<file path="src/rtl/dmem_arbiter_if.sv">
// Bundle of the two requester ports and the shared data-memory port.
// The arbiter uses the slave modport; requesters and memory use master.
interface dmem_arbiter_if #(
  parameter int ADDR_W = 8,
  parameter int DATA_W = 19
);
  logic              a_req;
  logic              a_we;
  logic [ADDR_W-1:0] a_addr;
  logic [DATA_W-1:0] a_wdata;
  logic              a_gnt;
  logic              a_stall;
  logic              a_rvalid;
  logic [DATA_W-1:0] a_rdata;

  logic              b_req;
  logic              b_we;
  logic [ADDR_W-1:0] b_addr;
  logic [DATA_W-1:0] b_wdata;
  logic              b_gnt;
  logic              b_rvalid;
  logic [DATA_W-1:0] b_rdata;

  logic              mem_memread;
  logic              mem_memwrite;
  logic [ADDR_W-1:0] mem_addr;
  logic [DATA_W-1:0] mem_wdata;
  logic [DATA_W-1:0] mem_rdata;

  modport master (
    output a_req, a_we, a_addr, a_wdata,
    input  a_gnt, a_stall, a_rvalid, a_rdata,
    output b_req, b_we, b_addr, b_wdata,
    input  b_gnt, b_rvalid, b_rdata,
    input  mem_memread, mem_memwrite, mem_addr, mem_wdata,
    output mem_rdata
  );

  modport slave (
    input  a_req, a_we, a_addr, a_wdata,
    output a_gnt, a_stall, a_rvalid, a_rdata,
    input  b_req, b_we, b_addr, b_wdata,
    output b_gnt, b_rvalid, b_rdata,
    output mem_memread, mem_memwrite, mem_addr, mem_wdata,
    input  mem_rdata
  );
endinterface

</file>
<file path="src/rtl/dmem_arbiter.sv">
// Two-port arbiter for the shared data memory: fixed priority to A with a
// starvation counter that forces a B win after STARVE_LIMIT contended losses.
module dmem_arbiter #(
  parameter int ADDR_W       = 8,
  parameter int DATA_W       = 19,
  parameter int STARVE_LIMIT = 4
) (
  input logic            i_clk,
  input logic            i_rst_n,
  dmem_arbiter_if.slave  io_bus
);

  typedef enum logic {
    PRI_A = 1'b0,
    PRI_B = 1'b1
  } pri_e;

  localparam logic [3:0] LIMIT_M1 = 4'(STARVE_LIMIT - 1);

  pri_e              r_state;
  logic [3:0]        r_starve;
  logic              r_rpend;
  logic              r_rsel;
  logic [ADDR_W-1:0] r_addr;
  logic [DATA_W-1:0] r_wdata;

  logic              w_a_gnt;
  logic              w_b_gnt;
  logic              w_any_gnt;
  logic              w_contend;
  logic              w_we;
  logic              w_rd_issue;
  logic [ADDR_W-1:0] w_addr;
  logic [DATA_W-1:0] w_wdata;

  // Grants are gated by reset so nothing issues while reset is held low.
  always_comb begin
    w_a_gnt = 1'b0;
    w_b_gnt = 1'b0;
    if (i_rst_n) begin
      if (r_state == PRI_A) begin
        w_a_gnt = io_bus.a_req;
        w_b_gnt = io_bus.b_req & ~io_bus.a_req;
      end else begin
        w_b_gnt = io_bus.b_req;
        w_a_gnt = io_bus.a_req & ~io_bus.b_req;
      end
    end
  end

  assign w_any_gnt  = w_a_gnt | w_b_gnt;
  assign w_contend  = io_bus.a_req & io_bus.b_req;
  assign w_we       = w_b_gnt ? io_bus.b_we    : io_bus.a_we;
  assign w_addr     = w_b_gnt ? io_bus.b_addr  : io_bus.a_addr;
  assign w_wdata    = w_b_gnt ? io_bus.b_wdata : io_bus.a_wdata;
  assign w_rd_issue = w_any_gnt & ~w_we;

  assign io_bus.a_gnt        = w_a_gnt;
  assign io_bus.b_gnt        = w_b_gnt;
  assign io_bus.a_stall      = i_rst_n & io_bus.a_req & ~w_a_gnt;
  assign io_bus.mem_memread  = w_any_gnt & ~w_we;
  assign io_bus.mem_memwrite = w_any_gnt & w_we;
  // Address and data hold the last issued command when idle.
  assign io_bus.mem_addr     = w_any_gnt ? w_addr  : r_addr;
  assign io_bus.mem_wdata    = w_any_gnt ? w_wdata : r_wdata;

  assign io_bus.a_rdata  = io_bus.mem_rdata;
  assign io_bus.b_rdata  = io_bus.mem_rdata;
  assign io_bus.a_rvalid = r_rpend & ~r_rsel;
  assign io_bus.b_rvalid = r_rpend & r_rsel;

  always_ff @(posedge i_clk or negedge i_rst_n) begin
    if (!i_rst_n) begin
      r_state  <= PRI_A;
      r_starve <= 4'd0;
      r_rpend  <= 1'b0;
      r_rsel   <= 1'b0;
      r_addr   <= '0;
      r_wdata  <= '0;
    end else begin
      r_rpend <= w_rd_issue;
      if (w_rd_issue) begin
        r_rsel <= w_b_gnt;
      end
      if (w_any_gnt) begin
        r_addr  <= w_addr;
        r_wdata <= w_wdata;
      end
      case (r_state)
        PRI_A: begin
          if (w_contend & w_a_gnt & (r_starve == LIMIT_M1)) begin
            r_state  <= PRI_B;
            r_starve <= 4'd0;
          end else if (w_b_gnt | ~io_bus.b_req) begin
            r_starve <= 4'd0;
          end else if (w_contend & w_a_gnt) begin
            r_starve <= r_starve + 4'd1;
          end
        end
        PRI_B: begin
          // B holds its request until granted, so this state lasts one cycle.
          if (w_b_gnt | ~io_bus.b_req) begin
            r_state <= PRI_A;
          end
          r_starve <= 4'd0;
        end
        default: begin
          r_state  <= PRI_A;
          r_starve <= 4'd0;
        end
      endcase
    end
  end

endmodule

</file>
<file path="src/flat_wrapper.sv">
// flat-port wrapper written by rule: the top's interface ports become plain ports
module dmem_arbiter_flat 
#(
  parameter int ADDR_W       = 8,
  parameter int DATA_W       = 19,
  parameter int STARVE_LIMIT = 4
)
  (i_clk, i_rst_n, io_bus_a_req, io_bus_a_we, io_bus_a_addr, io_bus_a_wdata, io_bus_a_gnt, io_bus_a_stall, io_bus_a_rvalid, io_bus_a_rdata, io_bus_b_req, io_bus_b_we, io_bus_b_addr, io_bus_b_wdata, io_bus_b_gnt, io_bus_b_rvalid, io_bus_b_rdata, io_bus_mem_memread, io_bus_mem_memwrite, io_bus_mem_addr, io_bus_mem_wdata, io_bus_mem_rdata);
  dmem_arbiter_if #(.ADDR_W(ADDR_W), .DATA_W(DATA_W)) io_bus_i ();
  input logic i_clk;
  input logic i_rst_n;
  input wire logic [$bits(io_bus_i.a_req)-1:0] io_bus_a_req;
  input wire logic [$bits(io_bus_i.a_we)-1:0] io_bus_a_we;
  input wire logic [$bits(io_bus_i.a_addr)-1:0] io_bus_a_addr;
  input wire logic [$bits(io_bus_i.a_wdata)-1:0] io_bus_a_wdata;
  output wire logic [$bits(io_bus_i.a_gnt)-1:0] io_bus_a_gnt;
  output wire logic [$bits(io_bus_i.a_stall)-1:0] io_bus_a_stall;
  output wire logic [$bits(io_bus_i.a_rvalid)-1:0] io_bus_a_rvalid;
  output wire logic [$bits(io_bus_i.a_rdata)-1:0] io_bus_a_rdata;
  input wire logic [$bits(io_bus_i.b_req)-1:0] io_bus_b_req;
  input wire logic [$bits(io_bus_i.b_we)-1:0] io_bus_b_we;
  input wire logic [$bits(io_bus_i.b_addr)-1:0] io_bus_b_addr;
  input wire logic [$bits(io_bus_i.b_wdata)-1:0] io_bus_b_wdata;
  output wire logic [$bits(io_bus_i.b_gnt)-1:0] io_bus_b_gnt;
  output wire logic [$bits(io_bus_i.b_rvalid)-1:0] io_bus_b_rvalid;
  output wire logic [$bits(io_bus_i.b_rdata)-1:0] io_bus_b_rdata;
  output wire logic [$bits(io_bus_i.mem_memread)-1:0] io_bus_mem_memread;
  output wire logic [$bits(io_bus_i.mem_memwrite)-1:0] io_bus_mem_memwrite;
  output wire logic [$bits(io_bus_i.mem_addr)-1:0] io_bus_mem_addr;
  output wire logic [$bits(io_bus_i.mem_wdata)-1:0] io_bus_mem_wdata;
  input wire logic [$bits(io_bus_i.mem_rdata)-1:0] io_bus_mem_rdata;
  assign io_bus_i.a_req = io_bus_a_req;
  assign io_bus_i.a_we = io_bus_a_we;
  assign io_bus_i.a_addr = io_bus_a_addr;
  assign io_bus_i.a_wdata = io_bus_a_wdata;
  assign io_bus_a_gnt = io_bus_i.a_gnt;
  assign io_bus_a_stall = io_bus_i.a_stall;
  assign io_bus_a_rvalid = io_bus_i.a_rvalid;
  assign io_bus_a_rdata = io_bus_i.a_rdata;
  assign io_bus_i.b_req = io_bus_b_req;
  assign io_bus_i.b_we = io_bus_b_we;
  assign io_bus_i.b_addr = io_bus_b_addr;
  assign io_bus_i.b_wdata = io_bus_b_wdata;
  assign io_bus_b_gnt = io_bus_i.b_gnt;
  assign io_bus_b_rvalid = io_bus_i.b_rvalid;
  assign io_bus_b_rdata = io_bus_i.b_rdata;
  assign io_bus_mem_memread = io_bus_i.mem_memread;
  assign io_bus_mem_memwrite = io_bus_i.mem_memwrite;
  assign io_bus_mem_addr = io_bus_i.mem_addr;
  assign io_bus_mem_wdata = io_bus_i.mem_wdata;
  assign io_bus_i.mem_rdata = io_bus_mem_rdata;
  dmem_arbiter #(.ADDR_W(ADDR_W), .DATA_W(DATA_W), .STARVE_LIMIT(STARVE_LIMIT)) u_core (.i_clk(i_clk), .i_rst_n(i_rst_n), .io_bus(io_bus_i));
endmodule
</file>
<file path="config.mk">
export PLATFORM = asap7
export DESIGN_NAME = dmem_arbiter_flat
export DESIGN_NICKNAME = d
export VERILOG_FILES = /design/src/rtl/dmem_arbiter_if.sv /design/src/rtl/dmem_arbiter.sv /design/src/flat_wrapper.sv
export SDC_FILE = /design/constraint.sdc
export NUM_CORES = 1
export LEC_CHECK = 0
export ABC_CLOCK_PERIOD_IN_PS = 410
export BUFFER_PORTS_ARGS = -buffer_cell BUFx2_ASAP7_75t_R
export CAP_MARGIN = 20
export CORE_UTILIZATION = 51
export CORNER = BC
export DETAILED_ROUTE_END_ITERATION = 10
export PLACE_DENSITY = 0.88
export SETUP_SLACK_MARGIN = 20.0
export SLEW_MARGIN = 20
export SYNTH_ARGS = -nofsm -noshare
export SYNTH_HDL_FRONTEND = slang
export SYNTH_SLANG_ARGS = --single-unit
</file>
<file path="constraint.sdc">
# times in ps, capacitances in fF
create_clock -name i_clk -period 410 [get_ports i_clk]
set_input_delay 82 -clock i_clk [delete_from_list [all_inputs] [get_ports i_clk]]
set_output_delay 82 -clock i_clk [all_outputs]
set_load 2 [all_outputs]
</file>
# Word level (Yosys, flattened, before mapping)
# Cells that the tools add are included.
dict set report word_totals {
  ff_bits 34
  latch_bits 0
  mem_bits_rw 0
  mem_bits_ro 0
  out_inout_bits 72
  wordCells 44
  memories 0
}
dict set report op_classes {
  add_sub_neg 1
  mul 0
  div 0
  n_lt_le_gt_ge 0
  eq_ne 2
  shifts 0
  mux 16
  bitwise_logic 19
  reduce_logical 0
}
# cell count
set ops {}
lappend ops {{$mux W19} 2}
lappend ops {{$mux W8} 2}
lappend ops {{$mux W4} 3}
lappend ops {{$and A1 B1 Y1} 11}
lappend ops {{$pmux W4 S2} 1}
lappend ops {{$mux W1} 7}
lappend ops {{$not A1 Y1} 6}
lappend ops {{$add A4 B1 Y4 const B} 1}
lappend ops {{$eq A4 B2 Y1 const B} 1}
lappend ops {{$ne A4 B4 Y1 const B} 1}
lappend ops {{$or A1 B1 Y1} 2}
lappend ops {{$pmux W1 S2} 1}

# Logic depth before layout (Yosys ltp)
# Gate-level depths: netlist (run 1).
dict set report depth {
  depth_word 9
  depth_mapped 6
}

# Worst setup path before layout (run 1)
# OpenSTA, ideal clock, no wires.
dict set report synth_path {
  path_type {input to output}
  from {in i_rst_n}
  to {out io_bus_mem_addr[6]}
  arrival_ps 178.3
  path_slack_ps 149.7
  path_stages 6
  path_cell_list {BUFx6f AND2x4 BUFx12f BUFx12f AND3x1 OA31x2}
}
dict set report synth_between {
  elab_chain_len 3
  elab_cells_between_ends 5
  classes_between {mux (4); bitwise (1)}
}
# element line_no
set synth_rtl {}
lappend synth_rtl {{start, declared} flat_wrapper.sv:11} ;# input logic i_rst_n;
lappend synth_rtl {{$mux W1} dmem_arbiter.sv:40} ;# if (i_rst_n) begin
lappend synth_rtl {{$mux W8 or $or A1 B1 Y1 (tied branches)} {dmem_arbiter.sv:54, dmem_arbiter.sv:51}}
lappend synth_rtl {{$mux W8 *} dmem_arbiter.sv:64} ;# assign io_bus.mem_addr = w_any_gnt ? w_addr : r_addr;
lappend synth_rtl {{end, declared} flat_wrapper.sv:29} ;# output wire logic [$bits(io_bus_i.mem_addr)-1:0] io_bus_mem_addr;
# Every way passes the cells marked *; elsewhere a longest branch is shown, timed or not.

# Worst setup path in the final report (run 1)
dict set report layout_path {
  from {in i_rst_n}
  to {out io_bus_mem_wdata[18]}
}
dict set report layout_between {
  elab_chain_len 3
  elab_cells_between_ends 5
  classes_between {mux (4); bitwise (1)}
}
# element line_no
set layout_rtl {}
lappend layout_rtl {{$mux W1} dmem_arbiter.sv:40}
lappend layout_rtl {{$mux W19 or $or A1 B1 Y1 (tied branches)} {dmem_arbiter.sv:55, dmem_arbiter.sv:51}}
lappend layout_rtl {{$mux W19 *} dmem_arbiter.sv:65} ;# assign io_bus.mem_wdata = w_any_gnt ? w_wdata : r_wdata;
lappend layout_rtl {{end, declared} flat_wrapper.sv:30} ;# output wire logic [$bits(io_bus_i.mem_wdata)-1:0] io_bus_mem_wdata;
# Marked as above.

==> results of run 1 <==
## worst min path at each step
| stage | from | end | slack (ps) | cells past startpoint |
|---|---|---|---|---|
| after floorplan | u_core.r_rsel | u_core.r_rsel | 39 | 1 |
| after global placement | u_core.r_rsel | u_core.r_rsel | 40 | 1 |
| after detailed placement | u_core.r_rsel | u_core.r_rsel | 43 | 1 |
| after CTS | u_core.r_rsel | u_core.r_rsel | 43 | 1 |
| after global routing | u_core.r_rsel | u_core.r_rsel | 45 | 1 |
| final | u_core.r_rsel | u_core.r_rsel | 43 | 1 |
## cells by family (layout without fill, tap and decap cells)
| family | after synthesis | in the layout |
|---|---|---|
| AO/OA/AOI/OAI | 65 | 65 |
| buffers and inverters | 66 | 112 |
| flip-flops | 34 | 34 |
| other | 1 | 34 |
| AND/OR/NAND/NOR | 82 | 82 |
## flip-flops by register name (all words and copies together) (netlist names)
signal	flops
u_core.r_addr	8
u_core.r_rpend	1
u_core.r_rsel	1
u_core.r_starve	4
u_core.r_state	1
u_core.r_wdata	19
## metal layers
layer	share of wire	vias up	GRT usage	routed length, um
M5	0.10	12	0.0569	77
M6	0.0013	0	0.00118	1
M4	0.099	111	0.0303	74
M3	0.49	172	0.167	364
M7	0	-	0	0
M1	-	935	-	-
M2	0.31	1351	0.166	232
## cell usage after synthesis
cell         instances
OAI21x1              1
OR2x2                1
AO21x1               1
AND2x2               5
OA31x2              28
BUFx6f               8
AND5x1               1
AOI22x1              1
AND2x4               2
INVx1                8
NOR3x1               1
DFFASRHQNx1         34
NAND2x1             29
BUFx12f              3
AND4x1               2
OA21x2              33
AOI21x1              1
AND3x1              33
BUFx2               44
NOR2x1               4
NAND2x2              2
BUFx4f               3
TIEHIx1              1
OR3x1                2
## report_power, final
group / leakage, uW / switching, uW / internal (uW) / total [uW]
Combinational: 0.0149 / 53.6 / 55.4 / 109
Clock: 0.000397 / 46.6 / 21.0 / 67.6
Sequential: 0.00402 / 7.79 / 120 / 127
Total: 0.0193 / 108 / 196 / 304
## cells in the final DEF, fill, tap and decap left out
| cell type | n |
|---|---|
| AND2x2 | 5 |
| OAI21x1 | 1 |
| OA31x2 | 28 |
| AND2x4 | 2 |
| AND3x1 | 33 |
| AOI21x1 | 1 |
| BUFx2 | 98 |
| NAND2x2 | 2 |
| OA21x2 | 33 |
| OR3x1 | 2 |
| AND4x1 | 2 |
| NOR3x1 | 1 |
| TIEHIx1 | 34 |
| INVx4 | 2 |
| NOR2x1 | 4 |
| INVx1 | 8 |
| DFFASRHQNx1 | 34 |
| OR2x2 | 1 |
| NAND2x1 | 29 |
| AND5x1 | 1 |
| INVx3 | 1 |
| AO21x1 | 1 |
| BUFx3 | 3 |
| AOI22x1 | 1 |
## area by class of cell
type | count | area, um^2 | share of cell area
sequential | 34 | 12.9 | 0.310
timing repair buffer | 96 | 7.04 | 0.169
tie | 34 | 1.49 | 0.0357
tap | 60 | 1.75 | 0.0420
clock buffer | 5 | 0.365 | 0.00876
multi-input combinational | 147 | 17.5 | 0.420
clock inverter | 3 | 0.248 | 0.00595
inverter | 8 | 0.350 | 0.00841
## metrics by stage
stage / total power (uW) / area, um^2
after global routing: 315 / 41.6
final: 304 / 41.6
after floorplan: 221 / 37.7
after CTS: 305 / 41.6
after global placement: 238 / 41.0
after detailed placement: 240 / 41.0
==> flow_metrics.env, run 1 <==
export IMPL_status="finished, final reports clean"
export IMPL_ir_worst_vdd_mv=1.65
export IMPL_fin_hold_ws_ps=42.8
export IMPL_gr_total_overflow=0
export IMPL_vias=2581
export IMPL_path_common_cell="BUFx2"
export IMPL_crit_type="in -> out"
export IMPL_globalplace_congestion=0.554
export IMPL_finalNonFillerCells=387
export IMPL_clk_path_buf_depth=2
export IMPL_syn_cell_area_um2=36.3
export IMPL_synth_fa_ha_area_frac=0
export IMPL_drv_slew=0
export IMPL_final_min_clock_period_ps=345
export IMPL_die_width_um=10.4
export IMPL_drc=0
export IMPL_synthToLayoutAreaGrowth_pct=14.7
export IMPL_fill_cells=340
export IMPL_powerDensity_nw_per_um2=7300
export IMPL_first_pass_iters=3
export IMPL_path_max_fanout=36
export IMPL_ant_nets=0
export IMPL_utilization=0.614
export IMPL_ys_top_cells_by_area="DFFASRHQNx1, OA31x2, OA21x2"
export IMPL_hold_viol=0
export IMPL_r2r_end="u_core.r_addr[5]"
export IMPL_critPathLaunch="i_rst_n"
export IMPL_synthSimpleGateAreaFrac=0.208
export IMPL_first_global_vias=2562
export IMPL_cts_sinks=34
export IMPL_yosysWarningCount=1
export IMPL_finalSetupViolCount=0
export IMPL_cp_start_kind="input pin"
export IMPL_relSlewSlack=0.687
export IMPL_reg2reg_from="u_core.r_state"
export IMPL_setup_worst_path_end="io_bus_mem_wdata[18]"
export IMPL_yosysTopAreaCellShare=0.355
export IMPL_cts_resized=0
export IMPL_grt_max_degree=37
export IMPL_post_place_ws_ps=69.2
export IMPL_final_nets=405
export IMPL_io_pins=151
export IMPL_synth_compound_area_share=0.274
export IMPL_rows=30
export IMPL_routed_wirelength_um=750
export IMPL_core_um2=67.8
export IMPL_crit_path_end_kind="primary output"
export IMPL_worstMarginPinSlew_ps=100
export IMPL_reg2reg_setup_slack_ps=232
export IMPL_finClkSkew_ps=3.16
export IMPL_required_ps=328
export IMPL_max_freq_mhz=2900
export IMPL_post_cts_setup_buffers=0
export IMPL_start_util=0.535
export IMPL_r2r_cells=3
export IMPL_crit_buf_inv=3
export IMPL_drtIter0Drc=44
export IMPL_path_clk_slew_ps=27
export IMPL_min_period_over_period=0.842
export IMPL_synth_cell_types=24
export IMPL_clock_latency_ps=38
export IMPL_path_depth=6
export IMPL_synth_seq_cells=34
export IMPL_synth_comb_area_leader="compound AO/OA/AOI/OAI gates"
export IMPL_syn_avg_cell_area_um2=0.146
export IMPL_fin_ws_ps=64.9
export IMPL_finalSetupTns_ps=0
export IMPL_p_leak_uw=0.0193
export IMPL_wl_per_cell_um=1.94
export IMPL_maxCapViolations=0
export IMPL_cp_slowest_cell="BUFx3"
export IMPL_cts_hold_buffers_added=0
export IMPL_portBuffers=93
export IMPL_dp_cells=379
export IMPL_cts_tree="done"
export IMPL_synth_top_area_cell="DFFASRHQNx1"
export IMPL_path_cells="BUFx2 > OAI21x1 > BUFx3 > NAND2x1 > OA31x2 > BUFx2"
export IMPL_critPathTopFamily="buffers and inverters"
export IMPL_drive_gt1_frac=0.535
export IMPL_die_y_um=10.4
export IMPL_cts_buffers=5
export IMPL_root_buffer="BUFx2"
export IMPL_n_antenna_cell=0
export IMPL_grt_pass1_wl_mm=1.20
export IMPL_synth_cells=248
export IMPL_hpwl_um=576
export IMPL_grt_usage=0.0853
export IMPL_cp_arrival_ps=263
export IMPL_synth_xor_area_frac=0
export IMPL_vias_per_cell=6.67
export IMPL_yosysSeqAreaShare=0.355
export IMPL_worst_hold_path_type="reg -> reg"
export IMPL_htreeDepth=2
export IMPL_rsz0062_at_grt="false"
export IMPL_die_area_um2=109
export IMPL_max_stage_delay_ps=45
Note: power is estimated with default switching activity, not from simulation.
==> inputs of run 2 (changes only) <==
ABC_CLOCK_PERIOD_IN_PS = 320   (was 410)
CORE_UTILIZATION = 47   (was 51)
PLACE_DENSITY = 0.82   (was 0.88)
clock period = 320 ps   (was 410 ps; I/O delays follow)
==> flow_metrics.env, run 2 (same netlist as run 1, synthesis figures left out) <==
export IMPL_finClkSkew_ps=2.77
export IMPL_grt_max_degree=38
export IMPL_clk_path_buf_depth=2
export IMPL_vias_per_cell=6.60
export IMPL_finalNonFillerCells=392
export IMPL_drv_slew=0
export IMPL_crit_path_end_kind="primary output"
export IMPL_relSlewSlack=0.705
export IMPL_cp_slowest_cell="DFFASRHQNx1"
export IMPL_rsz0062_at_grt="false"
export IMPL_ant_nets=0
export IMPL_vias=2588
export IMPL_rows=32
export IMPL_first_pass_iters=2
export IMPL_status="finished, final reports clean"
export IMPL_max_freq_mhz=3550
export IMPL_ir_worst_vdd_mv=2.18
export IMPL_fin_hold_ws_ps=20.9
export IMPL_path_clk_slew_ps=22
export IMPL_m3_length_um=353
export IMPL_post_cts_setup_buffers=0
export IMPL_fill_cells=378
export IMPL_r2r_cells=3
export IMPL_die_y_um=10.8
export IMPL_finalSetupTns_ps=0
export IMPL_cts_tree="done"
export IMPL_final_cell_mix="BUFx2, DFFASRHQNx1, TIEHIx1"
export IMPL_portBuffers=93
export IMPL_hpwl_um=570
export IMPL_crit_type="reg -> out"
export IMPL_dp_cells=384
export IMPL_reg_top3="u_core.r_wdata (19), u_core.r_addr (8), u_core.r_starve (4)"
export IMPL_die_width_um=10.8
export IMPL_drc=0
export IMPL_grt_usage=0.0777
export IMPL_gr_total_overflow=0
export IMPL_n_antenna_cell=0
export IMPL_root_buffer="BUFx2"
export IMPL_final_nets=406
export IMPL_crit_buf_inv=1
export IMPL_critPathTopFamily="simple AND/OR/NAND/NOR gates"
export IMPL_routed_wl_m4_um=78
export IMPL_required_ps=256
export IMPL_cts_hold_buffers_added=0
export IMPL_final_min_clock_period_ps=282
export IMPL_maxCapViolations=0
export IMPL_drive_gt1_frac=0.537
export IMPL_die_area_um2=116
export IMPL_clock_latency_ps=36
export IMPL_cp_arrival_ps=218
export IMPL_hold_viol=0
export IMPL_finalSetupViolCount=0
export IMPL_min_period_over_period=0.880
export IMPL_cts_buffers=5
export IMPL_synthToLayoutAreaGrowth_pct=16.1
export IMPL_powerDensity_nw_per_um2=9860
export IMPL_max_stage_delay_ps=59
export IMPL_largest_register="u_core.r_wdata"
export IMPL_drtIter0Drc=86
export IMPL_p_leak_uw=0.0197
export IMPL_path_depth=4
export IMPL_wl_m2_um=236
export IMPL_grt_pass1_wl_mm=1.16
export IMPL_first_global_vias=2511
export IMPL_largest_reg_flops=19
export IMPL_cts_sinks=34
export IMPL_worstMarginPinSlew_ps=94.6
export IMPL_io_pins=151
export IMPL_start_util=0.480
export IMPL_cp_start_kind="flop"
export IMPL_routed_wirelength_um=746
export IMPL_path_max_fanout=29
export IMPL_core_um2=75.6
export IMPL_htreeDepth=2
export IMPL_wl_per_cell_um=1.90
export IMPL_layout_commonest_cell="BUFx2"
export IMPL_path_cells="NAND2x2 > AND3x1 > OA31x2 > BUFx2"
export IMPL_globalplace_congestion=0.549
export IMPL_cts_resized=0
export IMPL_worst_hold_path_type="in -> async"
-- run 2: cell count changes in the layout (fill, tap and decap cells not counted), sizes merged --
cell | before | now
BUF | 101 | 105
INV | 11 | 8
-- run 2: final cells by class --
| cell class | instances | area (um^2) | area share |
|---|---|---|---|
| tap | 64 | 1.87 | 0.0443 |
| inverter | 8 | 0.350 | 0.00831 |
| timing repair buffer | 97 | 7.19 | 0.171 |
| clock buffer | 8 | 0.846 | 0.0201 |
| tie | 34 | 1.49 | 0.0353 |
| sequential | 34 | 12.9 | 0.306 |
| multi-input combinational | 147 | 17.5 | 0.415 |
-- run 2: routing by layer --
layer  global-route usage  share of wire  up-vias
M1                      -              -      937
M2                  0.158           0.32     1338
M3                  0.153           0.47      193
M4                 0.0264           0.10      117
M5                 0.0444           0.10        3
M6               0.000573              0        0
M7                      0              0        -
-- run 2: worst reg2reg max path: cells and delay by family (launching register included) --
family / cells / stage delay (ps)
DFF: 1 / 59
AOI/OAI and AO/OA: 1 / 21
and+or+nand+nor: 2 / 85
-- run 2: final timing paths --
path	start	end	slack [ps]
setup / recovery	u_core.r_state	io_bus_mem_wdata[17]	38
hold / removal	i_rst_n	u_core.r_state	21
setup reg to reg	u_core.r_state	u_core.r_wdata[9]	144
hold reg to reg	u_core.r_rsel	u_core.r_rsel	42
max in group asynchronous	i_rst_n	u_core.r_wdata[4]	250
min in group i_clk	io_bus_a_we	u_core.r_rsel	40
-- run 2: report_power, final --
part | switching [uW] | total, uW | internal (uW) | leakage [uW]
Clock | 52.3 | 112 | 60.0 | 0.000641
Combinational | 68.4 | 140 | 71.4 | 0.0150
Sequential | 9.95 | 163 | 153 | 0.00402
Total | 131 | 415 | 284 | 0.0197
-- run 2: through the flow --
step	area (um^2)	utilization	setup WS, ps	total power [uW]
after CTS	42.1	0.557	44.3	417
after global routing	42.1	0.557	31.3	428
after global placement	41.3	0.546	61.5	306
after detailed placement	41.3	0.546	60.5	307
final	42.1	0.557	38.4	415
after floorplan	37.7	-	95.7	283
==> inputs of run 3 (changes only) <==
CORE_UTILIZATION = 45   (was 47)
CTS_CLUSTER_DIAMETER = 25   (was default)
PLACE_DENSITY = 0.79   (was 0.82)
==> flow_metrics.env, run 3 (same netlist as run 1, synthesis figures left out) <==
export IMPL_relSlewSlack=0.708
export IMPL_seq_area_um2=12.9
export IMPL_hold_viol=0
export IMPL_crit_path_end_kind="primary output"
export IMPL_dp_cells=384
export IMPL_n_antenna_cell=0
export IMPL_clock_latency_ps=38
export IMPL_hpwl_um=552
export IMPL_maxCapViolations=0
export IMPL_drv_slew=0
export IMPL_cp_arrival_ps=218
export IMPL_layout_commonest_cell="BUFx2"
export IMPL_synthToLayoutAreaGrowth_pct=15.9
export IMPL_io_pins=151
export IMPL_path_clk_slew_ps=24
export IMPL_first_global_vias=2539
export IMPL_max_freq_mhz=3550
export IMPL_vias=2521
export IMPL_gr_total_overflow=0
export IMPL_cts_hold_buffers_added=0
export IMPL_fill_cells=402
export IMPL_globalplace_congestion=0.540
export IMPL_root_buffer="BUFx2"
export IMPL_ir_worst_vdd_mv=2.60
export IMPL_p_total_uw=417
export IMPL_min_delay_start="io_bus_a_we"
export IMPL_die_area_um2=121
export IMPL_rows=32
export IMPL_multi_input_area_um2=17.5
export IMPL_grt_max_degree=30
export IMPL_routed_wirelength_um=726
export IMPL_drc=0
export IMPL_crit_type="reg -> out"
export IMPL_core_um2=77.0
export IMPL_final_cell_mix="BUFx2, DFFASRHQNx1, TIEHIx1"
export IMPL_finClkSkew_ps=3.50
export IMPL_reg2reg_from="u_core.r_state"
export IMPL_post_cts_setup_buffers=0
export IMPL_final_nets=406
export IMPL_finalSetupTns_ps=0
export IMPL_largest_reg_flops=19
export IMPL_min_period_over_period=0.881
export IMPL_ant_nets=0
export IMPL_portBuffers=93
export IMPL_cts_buffers=5
export IMPL_first_pass_iters=3
export IMPL_routed_wl_m4_um=64
export IMPL_r2r_end="u_core.r_wdata[3]"
export IMPL_drtIter0Drc=36
export IMPL_wl_per_cell_um=1.85
export IMPL_die_y_um=11.0
export IMPL_vias_per_cell=6.43
export IMPL_status="finished, final reports clean"
export IMPL_rsz0062_at_grt="false"
export IMPL_cp_slowest_cell="DFFASRHQNx1"
export IMPL_clk_path_buf_depth=2
export IMPL_worst_hold_path_type="in -> reg"
export IMPL_m3_length_um=328
export IMPL_die_width_um=11.0
export IMPL_wl_m2_um=255
export IMPL_powerDensity_nw_per_um2=9900
export IMPL_r2r_cells=3
export IMPL_path_cells="NAND2x2 > AND3x1 > OA31x2 > BUFx2"
export IMPL_reg2reg_setup_slack_ps=143
export IMPL_cts_tree="done"
export IMPL_largest_register="u_core.r_wdata"
export IMPL_required_ps=256
export IMPL_p_leak_uw=0.0196
export IMPL_hold_depth=3
export IMPL_cts_sinks=34
export IMPL_path_max_fanout=29
export IMPL_start_util=0.471
export IMPL_reg_top3="u_core.r_wdata (19), u_core.r_addr (8), u_core.r_starve (4)"
export IMPL_cts_resized=0
export IMPL_final_min_clock_period_ps=282
export IMPL_max_stage_delay_ps=58
export IMPL_htreeDepth=2
export IMPL_fin_hold_ws_ps=39.5
export IMPL_finalNonFillerCells=392
export IMPL_finalSetupViolCount=0
export IMPL_worstMarginPinSlew_ps=93.4
export IMPL_grt_pass1_wl_mm=1.17
export IMPL_cp_start_kind="flop"
export IMPL_hold_path_end="u_core.r_rsel"
export IMPL_drive_gt1_frac=0.537
export IMPL_grt_usage=0.0753
[run 3: final cells by class]
type	count	share of cell area
clock buffers	8	0.0201
inverters	8	0.00832
multi-input cells	147	0.416
flip-flops and latches	34	0.306
well taps	64	0.0444
tie cells	34	0.0354
repair buffers	97	0.169
[run 3: worst max-delay path by stage]
| stage | startpoint | to | slack [ps] |
|---|---|---|---|
| after floorplan | i_rst_n | io_bus_mem_addr[6] | 96 |
| after global placement | io_bus_a_req | io_bus_mem_addr[4] | 55 |
| after detailed placement | io_bus_a_req | io_bus_mem_addr[5] | 53 |
| after CTS | u_core.r_state | io_bus_mem_wdata[3] | 44 |
| after global routing | u_core.r_state | io_bus_mem_memread | 34 |
| final | u_core.r_state | io_bus_mem_wdata[3] | 38 |
[run 3: stage by stage]
stage	cell area, um^2	setup slack (ps)	util
detailed placement	41.2	53.2	0.535
finish	42.1	38.0	0.546
global placement	41.2	54.7	0.535
floorplan	37.7	95.7	-
global route	42.1	34.4	0.546
CTS	42.1	44.5	0.546
[run 3: report_power, final]
group,internal (uW),switching (uW),total [uW]
clock,60.0,54.8,115
combinational,71.2,67.6,139
sequential,153,9.83,163
[run 3: routing by layer]
metal	vias to the layer above	global-route usage	share of wire
M7	-	0	0
M6	0	0.00105	0
M5	6	0.0535	0.10
M4	104	0.0211	0.088
M3	172	0.143	0.45
M2	1302	0.154	0.35
M1	937	-	-
[run 3: worst max-delay path: cells and delay by family (launching register included)]
family	cells	cell delay, ps
compound gates	1	22
simple gates	2	70
flops	1	58
buf+inv	1	16
